<file path="config.mk">
export PLATFORM = asap7
export DESIGN_NAME = instr_fetch_unit
export DESIGN_NICKNAME = d
export VERILOG_FILES = /design/src/rtl/fetch_pkg.sv /design/src/rtl/fetch_fifo.sv /design/src/rtl/instr_fetch_unit.sv
export SDC_FILE = /design/constraint.sdc
export NUM_CORES = 1
export LEC_CHECK = 0
export ABC_CLOCK_PERIOD_IN_PS = 230
export BUFFER_PORTS_ARGS = -buffer_cell BUFx4_ASAP7_75t_R
export CAP_MARGIN = 25
export CORE_MARGIN = 1
export CORE_UTILIZATION = 45
export CORNER = TC
export DETAILED_ROUTE_END_ITERATION = 7
export PLACE_DENSITY = 0.69
export SLEW_MARGIN = 20
export SYNTH_ARGS = -nofsm -noshare
export SYNTH_HDL_FRONTEND = slang
export SYNTH_SLANG_ARGS = --single-unit
</file>
<file path="constraint.sdc">
# times in ps, capacitances in fF
create_clock -name clk -period 230 [get_ports clk]
set_input_delay 34.5 -clock clk [delete_from_list [all_inputs] [get_ports clk]]
set_output_delay 34.5 -clock clk [all_outputs]
set_load 2 [all_outputs]
</file>
<file path="src/rtl/fetch_pkg.sv">
// Shared widths and the buffered fetch entry type for the instruction fetch slice.
package fetch_pkg;

  localparam int ADDR_W_DEF      = 8;
  localparam int INSTR_W_DEF     = 32;
  localparam int FETCH_DEPTH_DEF = 4;

  // One prefetched instruction together with the address it was fetched from.
  typedef struct packed {
    logic [ADDR_W_DEF-1:0]  pc;
    logic [INSTR_W_DEF-1:0] instr;
  } fetch_entry_t;

endpackage

</file>
<file path="src/rtl/fetch_fifo.sv">
// Show-ahead FIFO of fetch entries with flush. The head is visible while the
// FIFO is non-empty; when empty the head output holds whatever it last showed.
module fetch_fifo
  import fetch_pkg::*;
#(
  parameter type entry_t = fetch_entry_t,
  parameter int  DEPTH   = FETCH_DEPTH_DEF,
  localparam int PTR_W   = $clog2(DEPTH),
  localparam int CNT_W   = PTR_W + 1
) (
  input  logic             clk,
  input  logic             reset,
  input  logic             push,
  input  entry_t           push_data,
  input  logic             pop,
  input  logic             flush,
  output entry_t           head,
  output logic [CNT_W-1:0] count
);

  entry_t             mem [DEPTH];
  entry_t             head_q;
  logic [PTR_W-1:0]   wr_ptr;
  logic [PTR_W-1:0]   rd_ptr;
  logic               do_push;
  logic               do_pop;

  // Flush wins over push; pop is ignored on an empty FIFO.
  always_comb begin
    do_push = push && !flush;
    do_pop  = pop && (count != '0);
    head    = (count != '0) ? mem[rd_ptr] : head_q;
  end

  // Storage array needs no reset: nothing is shown from it while count is 0.
  always_ff @(posedge clk) begin
    if (do_push) mem[wr_ptr] <= push_data;
  end

  // Remember the currently shown head so it can be held once the FIFO empties.
  always_ff @(posedge clk or posedge reset) begin
    if (reset) head_q <= '0;
    else       head_q <= head;
  end

  // Pointer and occupancy tracking; flush empties the FIFO in one cycle.
  always_ff @(posedge clk or posedge reset) begin
    if (reset) begin
      wr_ptr <= '0;
      rd_ptr <= '0;
      count  <= '0;
    end else if (flush) begin
      wr_ptr <= '0;
      rd_ptr <= '0;
      count  <= '0;
    end else begin
      if (do_push) wr_ptr <= wr_ptr + PTR_W'(1);
      if (do_pop)  rd_ptr <= rd_ptr + PTR_W'(1);
      case ({do_push, do_pop})
        2'b10:   count <= count + CNT_W'(1);
        2'b01:   count <= count - CNT_W'(1);
        default: count <= count;
      endcase
    end
  end

endmodule

</file>
<file path="src/rtl/instr_fetch_unit.sv">
// Instruction fetch unit: walks the PC, reads a 1-cycle-latency imem, buffers
// returned words with their PC and hands them to decode.
//
// Handshake: decode takes the head word in any cycle where instr_valid and
// instr_ready are both 1. instr_valid never depends on instr_ready, and
// instr_data/instr_pc stay stable while instr_valid=1 and instr_ready=0.
module instr_fetch_unit
  import fetch_pkg::*;
#(
  parameter int ADDR_W  = ADDR_W_DEF,
  parameter int INSTR_W = INSTR_W_DEF,
  parameter int DEPTH   = FETCH_DEPTH_DEF
) (
  input  logic               clk,
  input  logic               reset,
  input  logic               halt,
  input  logic               jump_valid,
  input  logic [ADDR_W-1:0]  jump_addr,
  output logic               imem_en,
  output logic [ADDR_W-1:0]  imem_addr,
  input  logic [INSTR_W-1:0] imem_rdata,
  output logic               instr_valid,
  output logic [INSTR_W-1:0] instr_data,
  output logic [ADDR_W-1:0]  instr_pc,
  input  logic               instr_ready
);

  localparam int CNT_W = $clog2(DEPTH) + 1;

  typedef struct packed {
    logic [ADDR_W-1:0]  pc;
    logic [INSTR_W-1:0] instr;
  } entry_t;

  logic [ADDR_W-1:0] fetch_pc;
  logic [ADDR_W-1:0] rsp_pc;
  logic              rsp_pending;
  logic [CNT_W-1:0]  count;
  logic [CNT_W:0]    credit_used;
  logic              issue;
  logic              push;
  logic              pop;
  entry_t            rsp_entry;
  entry_t            head;

  // Credit rule: a slot is reserved for every buffered word and for the read
  // still in flight, so a response can never land in a full buffer.
  always_comb begin
    credit_used     = {1'b0, count} + (CNT_W+1)'(rsp_pending);
    issue           = !reset && !halt && !jump_valid &&
                      (credit_used < (CNT_W+1)'(DEPTH));
    imem_en         = issue;
    imem_addr       = fetch_pc;
    push            = rsp_pending && !jump_valid;
    pop             = instr_valid && instr_ready;
    rsp_entry.pc    = rsp_pc;
    rsp_entry.instr = imem_rdata;
    instr_valid     = (count != '0);
    instr_data      = head.instr;
    instr_pc        = head.pc;
  end

  // PC generation: a jump reloads the PC, otherwise it advances on each issue
  // and wraps naturally at the address width.
  always_ff @(posedge clk or posedge reset) begin
    if (reset) begin
      fetch_pc    <= '0;
      rsp_pc      <= '0;
      rsp_pending <= 1'b0;
    end else begin
      rsp_pending <= issue;
      if (issue) rsp_pc <= fetch_pc;
      if (jump_valid) fetch_pc <= jump_addr;
      else if (issue) fetch_pc <= fetch_pc + ADDR_W'(1);
    end
  end

  fetch_fifo #(
    .entry_t (entry_t),
    .DEPTH   (DEPTH)
  ) u_fifo (
    .clk       (clk),
    .reset     (reset),
    .push      (push),
    .push_data (rsp_entry),
    .pop       (pop),
    .flush     (jump_valid),
    .head      (head),
    .count     (count)
  );

endmodule

</file>
=== Yosys cells after proc, flatten, opt, wreduce, memory -nomap -nowiden ===
Memories as Yosys holds them, arrays and structs flattened.
Index checks and enable logic that the tools add are counted.

* Output and inout bits: 50
* Register bits: 64
* Logic and storage cells: 44
* RAM bits: 160
* Memories kept: 1

{| class="wikitable"
|+ Memory list
! memory !! depth !! bits a word !! rd ports !! clocked after memory_dff !! write ports !! RTL line !! RTL
|-
| u_fifo.mem || 4 || 40 || 1 || 0 || 1 || fetch_fifo.sv:21 || <nowiki>entry_t mem [DEPTH];</nowiki>
|}

* $lt $le $gt $ge: 1
* Eq/ne operators: 2
* Add/subtract/negate cells: 6
* Reduce and logical (&&, ||, !) cells: 15
* Mux-type cells: 11

{| class="wikitable"
|+ Operators by type and width
! kind !! number
|-
| two-way mux 40 bit || 1
|-
| two-way mux 8 bit || 2
|-
| adder 8 x 1 -> 8 bit, second input constant || 1
|-
| two-way mux 2 bit || 4
|-
| logical AND 1 bit || 7
|-
| one-hot mux 3 bit (2 select lines) || 1
|-
| nonzero test 2 bit || 3
|-
| nonzero test 3 bit || 2
|-
| adder 2 x 1 -> 2 bit, second input constant || 2
|-
| adder 3 x 1 -> 4 bit || 1
|-
| less-than comparator 4 x 3 -> 1 bit, second input constant || 1
|-
| adder 3 x 1 -> 3 bit, second input constant || 1
|-
| logical NOT 1 bit || 3
|-
| two-way mux 3 bit || 1
|-
| subtractor 3 x 1 -> 3 bit, second input constant || 1
|-
| equality test 2 x 1 -> 1 bit, second input constant || 1
|-
| equality test 2 bit, second input constant || 1
|-
| two-way mux 1 bit || 2
|}

=== Logic depth before layout (Yosys ltp) ===
Gate-level depths: netlist (run 1).

* Depth after elaboration: 6
* Gate-level depth with buffers: 8

=== Cells and area by module ===
From an unflattened synthesis (run 1), not the netlist that was laid out.

* Cell total of the unflattened synthesis: 1100
* Area total of the unflattened synthesis: 149.285 um^2

{| class="wikitable"
|+ By module, submodules not included
! module !! cells each !! area an instance (um^2) !! times used !! seq. area each (um^2)
|-
| fetch_fifo || 1004 || 136.236 || 1 || 64.473
|-
| instr_fetch_unit || 96 || 13.049 || 1 || 6.444
|}

=== Worst setup path after synthesis (run 1) ===
OpenSTA, ideal clock, no wires.

* Path kind: register to output
* Start point: register u_fifo.rd_ptr[0]
* End point: output instr_data[27]
* Setup slack: -32.9 ps
* Data required time: 195.5 ps
* Data arrival time: 228.4 ps
* Stages on the path, launching flop included: 7
* Buffers on the path: 3
* Cell sequence: DFFASRHQNx1 > BUFx2 > BUFx2 > BUFx2 > OA211x2 > OR3x1 > OA21x2

* Cells in the longest elaborated chain, start to end: 2

{| class="wikitable"
|+ Ends and longest elaborated chain
! item !! RTL line !! RTL
|-
| from (decl) || fetch_fifo.sv:24 || <nowiki>logic [PTR_W-1:0] rd_ptr;</nowiki>
|-
| from (signal assigned) || fetch_fifo.sv:58 || <nowiki>if (do_pop) rd_ptr <= rd_ptr + PTR_W'(1);</nowiki>
|-
| memory (4 x 40 bit) || -- ||
|-
| two-way mux 40 bit || fetch_fifo.sv:32 || <nowiki>head = (count != '0) ? mem[rd_ptr] : head_q;</nowiki>
|-
| to (decl) || instr_fetch_unit.sv:23 || <nowiki>output logic [INSTR_W-1:0] instr_data,</nowiki>
|}

Every way passes these cells.

=== Worst setup path in the final report (run 1) ===
* Start point: register u_fifo.rd_ptr[0]
* End point: output instr_pc[0]

* Cells in the longest elaborated chain, start to end: 2

{| class="wikitable"
|+ Ends and longest elaborated chain
! item !! RTL line !! RTL
|-
| memory (4 x 40 bit) || -- ||
|-
| two-way mux 40 bit || fetch_fifo.sv:32 ||
|-
| to (decl) || instr_fetch_unit.sv:24 || <nowiki>output logic [ADDR_W-1:0] instr_pc,</nowiki>
|}

Every way passes these cells.

==> flow_summary.toml, run 1 <==
[timing]
relSlewSlack = 0.7003
fin_ws_ps = -156.9
period_minus_slack_ps = 386.9
timing.fmax_mhz = 2585
final.period_utilization = 1.682
tightest_slew_ps = 95.92
fin_skew_ps = 6.993
rsz0062_at_grt = "true"
final_max_slew_viol_count = 0
setup_viol = 266
finalHoldViolations = 0

[cts]
cts_htree_levels = 1
cts_buffers = 27
cts_tree = "done"
cts-root-buf = "BUFx4"
clockBufferDepth = 3
path_clk_slew_ps = 16
clock_latency_ps = 98
clock_sinks = 224

[detailed_routing]
routed-via-count = 11122
ant_nets = 0
drtIter0Drc = 305
m3WireLength_mm = 1.661
drc = 0
m2_length_mm = 1.312
avgViaCountPerCell = 6.930
wl_per_cell_um = 2.134
m4_length_um = 366
wl_mm = 3.425
drt_pass1_iterations = 4

[synthesis]
yosysWarningCount = 1
synth_top_cell_area_share = 0.3205
ys_ff_latch = 224
syn-instance-count = 1094
synth_seq_area_share = 0.4871
synth.largest_area_cell = "DFFHQNx1"
synthDistinctLibCells = 30
avgSynthCellArea_um2 = 0.1331
synth_area_um2 = 145.6
synth.area.top_cells = "DFFHQNx1 32%, DFFASRHQNx1 17%, AO21x1 8.1%"

[floorplanning]
rows = 66
core_um2 = 319.5
die_w_um = 19.99
start_util = 0.4557
die-area_um2 = 399.4
ios = 95
die_h_um = 19.99

[setup_path]
cp-end-kind = "output port"
rr_endpoint = "u_fifo.mem[3][39]$_DFFE_PP_"
cp-endpoint = "instr_pc[0]"
rr_worst_depth = 9
cp.arrival_ps = 352
cp_max_fo = 20
r2r_start = "rsp_pending$_DFF_PP0_"
start_kind = "flop"
critPathKind = "reg -> out"
startpoint = "u_fifo.rd_ptr[0]$_DFFE_PP0P_"
r2r_slack_ps = -50
crit_required_ps = 196

[finish]
drive_above_1_share = 0.5051
layout.cells.non_filler = 1605
final_cell_mix = "160 x DFFHQNx1, 135 x AO21x1, 127 x INVx1, 107 x BUFx2, 87 x BUFx6f"
fin_nets = 1499
syn2layout_area_growth_pct = 41.03
design_area_um2 = 205.3
finish.utilization = 0.6427
diodes = 0
layout_commonest_cell = "DFFHQNx1"

[placement]
portBuffers = 94
place.gp.congestion = 0.5486
placed_cells = 1373
placed_area_um2 = 163.9
hpwl_mm = 1.840

[global_route]
grt_pass1_vias = 9949
groute.usage.overall = 0.09270
global_route.overflow_total = 0
grt_pass1_wl_mm = 4.924
grt_max_degree = 33

[power]
finalPower_uw = 3708
ir_drop_uv = 4464
p_clk_frac = 0.259
p_switching_uw = 1005
power_frac_seq = 0.431
swShare = 0.2711
power_frac_comb = 0.310
intPower_uw = 2702
powerDensity_nw_per_um2 = 18060
p_leak_uw = 0.2298

[status]
status = "finished, violations left"
violations = "negative setup slack"

[worst_hold_path]
hold_path_class = "in -> async"

[job]
max-cap-violations = 0
==> sequential cells by signal, indices dropped and copies added (netlist names) <==
register       cells
u_fifo.count       3
u_fifo.mem       160
u_fifo.head_q     40
rsp_pending        1
u_fifo.rd_ptr      2
imem_addr          8
u_fifo.wr_ptr      2
rsp_pc             8
==> area by class of cell <==
| class | instances | area (µm²) |
|---|---|---|
| Inverter | 140 | 6.474 |
| Timing Repair Buffer | 347 | 42.81 |
| Fill cell | 1499 | 114.2 |
| Tie cell | 64 | 2.799 |
| Clock buffer | 47 | 6.882 |
| Multi-Input combinational cell | 650 | 71.51 |
| Tap cell | 132 | 3.849 |
| Clock inverter | 1 | 0.07290 |
| Sequential cell | 224 | 70.92 |
==> repair_timing <==
item                                   in CTS  in global routing
setup buffers                              32                 21
hold buffers                               96                  4
pin swaps                                  12                 53
setup endpoints to repair                 249                268
resized for setup                         142                272
gates cloned                               14                 24
endpoints found under the hold margin     149                  9
==> through the flow <==
step / hold slack, ps / TNS, ps / worst slack (ps)
3_5_place_dp: 53.71 / -6207 / -51.41
2_1_floorplan: 42.70 / -726.5 / -22.46
4_1_cts: 0.0002220 / -11968 / -156.8
5_1_grt: 0.05332 / -15094 / -171.3
3_3_place_gp: 53.20 / -6045 / -48.56
6_report: 3.201 / -13073 / -156.9
==> worst max-delay path, cell delays in order (launching register included) <==
cell         delay, ps
DFFASRHQNx1         67
BUFx6f              30
BUFx12f             25
NAND2x1             10
OA211x2             36
OR3x1               32
OA21x2              21
BUFx4               28
==> cell usage after synthesis <==
cell type and count:
AO221x2 1, XOR2x2 2, NOR2x1 68, NAND2x1 108, OAI21x1 4, OR3x1 47, AO21x1 135, AOI21x1 17
BUFx6f 4, OR4x1 6, DFFASRHQNx1 64, OA31x2 2, OA211x2 81, NOR3x2 1, AO32x1 4, OA21x2 65
DFFHQNx1 160, INVx1 139, BUFx2 63, AND3x1 9, BUFx3 11, BUFx12f 1, XNOR2x2 3, OR5x1 1
AND4x1 4, AO21x2 4, INVx5 1, TIEHIx1 1, AND2x2 85, OR2x2 3
==> power by group through the flow <==
stage	Clock (µW)	Combinational, µW	Sequential, µW
after floorplan	0	642	1590
after global placement	0	917	1600
after detailed placement	0	922	1600
after CTS	962	995	1570
after global routing	1000	1200	1610
final	959	1150	1600
==> how the worst min path moves through the flow <==
stage | endpoint | from | slack, ps | cells past startpoint
floorplan | u_fifo.mem[3][10]$_DFFE_PP_ | imem_rdata[10] | 43 | 1
global placement | u_fifo.mem[0][33]$_DFFE_PP_ | u_fifo.mem[0][33]$_DFFE_PP_ | 53 | 1
detailed placement | u_fifo.mem[2][36]$_DFFE_PP_ | u_fifo.mem[2][36]$_DFFE_PP_ | 54 | 1
CTS | u_fifo.mem[2][25]$_DFFE_PP_ | imem_rdata[25] | 0.0002 | 4
global route | u_fifo.mem[3][24]$_DFFE_PP_ | imem_rdata[24] | 0.05 | 4
finish | rsp_pc[5]$_DFFE_PP0P_ | reset | 3 | 5
==> cells by family (layout without fill, tap and decap cells) <==
logic type	Yosys count	in the layout	share of synthesized area
AO/OA/AOI/OAI	313	313	0.2185
XOR/XNOR	5	5	0.005508
buffers and inverters	219	535	0.08643
flip-flops	224	224	0.4871
other	1	64	0.0003005
AND/OR/NAND/NOR	332	332	0.2021
==> per-layer routing <==
| layer | part of all wire | vias to the layer above | GRT usage |
|---|---|---|---|
| M1 | - | 4220 | - |
| M7 | 0 | - | 0 |
| M6 | 0 | 2 | 0 |
| M2 | 0.38 | 6136 | 0.2223 |
| M3 | 0.48 | 668 | 0.1906 |
| M5 | 0.025 | 2 | 0.01933 |
| M4 | 0.11 | 94 | 0.01766 |
Power figures use the tool's default switching activity.
==> inputs of run 2 (changes only) <==
Settings changed: PLACE_DENSITY 0.69 to 0.67.
==> flow_summary.toml, run 2 (synthesis results as in run 1) <==
[worst_hold_path]
hold_path_class = "in -> reg"
holdPathStages = 4

[cts]
cts_tree = "done"
clockBufferDepth = 3
cts-root-buf = "BUFx4"
cts_htree_levels = 1
cts_buffers = 27
path_clk_slew_ps = 16
clock_latency_ps = 99
clock_sinks = 224

[floorplanning]
ios = 95
core_um2 = 319.5
die_h_um = 19.99
die-area_um2 = 399.4
start_util = 0.4557
rows = 66
die_w_um = 19.99

[detailed_routing]
ant_nets = 0
drtIter0Drc = 192
wl_per_cell_um = 2.135
drt_pass1_iterations = 4
routed-via-count = 11203
m2_length_mm = 1.371
m3WireLength_mm = 1.683
avgViaCountPerCell = 6.873
drc = 0
m4_length_um = 341
wl_mm = 3.480

[timing]
final_max_slew_viol_count = 0
rsz0062_at_grt = "true"
setup_viol = 265
tns_ps = -13870
final.period_utilization = 1.688
period_minus_slack_ps = 388.3
fin_skew_ps = 7.200
fin_ws_ps = -158.3
tightest_slew_ps = 99.74
worst_hold_slack_ps = 4.474
finalHoldViolations = 0
relSlewSlack = 0.6883
timing.fmax_mhz = 2575

[setup_path]
cp.arrival_ps = 354
cp-endpoint = "instr_data[25]"
cp-end-kind = "output port"
crit_chain = "BUFx6f -> BUFx6f -> NAND2x1 -> OA211x2 -> OR3x1 -> OA21x2 -> BUFx4"
cp_max_fo = 13
start_kind = "flop"
r2r_slack_ps = -57
cpMostUsedCell = "BUFx6f"
max_stage_delay_ps = 66
cp_slowest_cell = "DFFASRHQNx1"
critPathKind = "reg -> out"
startpoint = "u_fifo.rd_ptr[0]$_DFFE_PP0P_"
rr_endpoint = "u_fifo.mem[2][19]$_DFFE_PP_"
crit_required_ps = 196
rr_worst_depth = 8
r2r_start = "rsp_pending$_DFF_PP0_"

[finish]
design_area_um2 = 204.3
nFillCells = 1570
largest_registers = "u_fifo.mem: 160 flops, u_fifo.head_q: 40 flops"
layout.cells.non_filler = 1630
layout_commonest_cell = "DFFHQNx1"
fin_nets = 1522
final_cell_mix = "160 x DFFHQNx1, 135 x AO21x1, 127 x INVx1, 123 x BUFx2, 90 x NAND2x1"
drive_above_1_share = 0.5007
diodes = 0
syn2layout_area_growth_pct = 40.32
largest_reg_flops = 160
largest_register = "u_fifo.mem"

[placement]
placed_area_um2 = 164.3
place.gp.congestion = 0.5365
placed_cells = 1375
hpwl_mm = 1.822
portBuffers = 94

[global_route]
groute.usage.overall = 0.09841
grt_pass1_vias = 10012
grt_pass1_wl_mm = 5.134
grt_max_degree = 30
global_route.overflow_total = 0

[power]
ir_drop_uv = 4618
p_leak_uw = 0.2274
finalPower_uw = 3597
powerDensity_nw_per_um2 = 17610

[job]
max-cap-violations = 0

[status]
violations = "negative setup slack"
status = "finished, violations left"
==> run 2: cell type report <==
type	count	area, µm²	share of cell area
Inverter	140	6.474	0.03169
Multi-Input combinational cell	651	70.16	0.3434
Clock inverter	1	0.07290	0.0003569
Timing Repair Buffer	369	43.32	0.2120
Tie cell	64	2.799	0.01370
Tap cell	132	3.849	0.01884
Clock buffer	49	6.692	0.03276
Sequential cell	224	70.92	0.3472
==> run 2: worst min path at each step <==
| stage | slack (ps) | from | endpoint |
|---|---|---|---|
| after detailed placement | 54 | u_fifo.mem[2][39]$_DFFE_PP_ | u_fifo.mem[2][39]$_DFFE_PP_ |
| final | 4 | imem_rdata[5] | u_fifo.mem[2][5]$_DFFE_PP_ |
| after global placement | 53 | u_fifo.mem[2][39]$_DFFE_PP_ | u_fifo.mem[2][39]$_DFFE_PP_ |
| after global routing | 0.4 | jump_addr[1] | imem_addr[1]$_DFFE_PP0P_ |
| after floorplan | 43 | imem_rdata[10] | u_fifo.mem[3][10]$_DFFE_PP_ |
| after CTS | 0.05 | imem_rdata[29] | u_fifo.mem[2][29]$_DFFE_PP_ |
==> run 2: metrics by stage <==
| step | utilization | setup slack (ps) |
|---|---|---|
| after floorplan | - | -22.46 |
| after global placement | 0.5142 | -50.91 |
| after detailed placement | 0.5142 | -51.47 |
| after CTS | 0.6046 | -159.5 |
| after global routing | 0.6394 | -171.5 |
| final | 0.6394 | -158.3 |
==> run 2: power breakdown <==
| group | total [µW] | internal [µW] | switching [µW] |
|---|---|---|---|
| logic | 1080 | 643 | 436 |
| clock network | 932 | 522 | 410 |
| registers | 1590 | 1460 | 128 |
==> run 2: metal layers <==
layer  part of all wire  global-route usage  vias up
M7                    0                   0        -
M6              0.00057                   0        0
M5                0.023             0.01822        3
M4                0.098             0.01766       83
M3                 0.48              0.1995      631
M2                 0.39              0.2426     6216
M1                    -                   -     4270
==> run 2: worst max-delay path, delay by kind of cell, from the launching register on <==
kind	cells	cell delay, ps
AND/OR/NAND/NOR	2	41
AO/OA/AOI/OAI	2	56
flip-flops	1	66
buffers and inverters	3	86
==> run 2: timing repair <==
action | in CTS | in global routing
hold buffers | 92 | 21
cloned | 28 | 12
pin swaps | 20 | 20
setup endpoints to repair | 257 | 273
hold endpoints to repair | 162 | 45
setup buffers | 39 | 25
resized for setup | 216 | 146
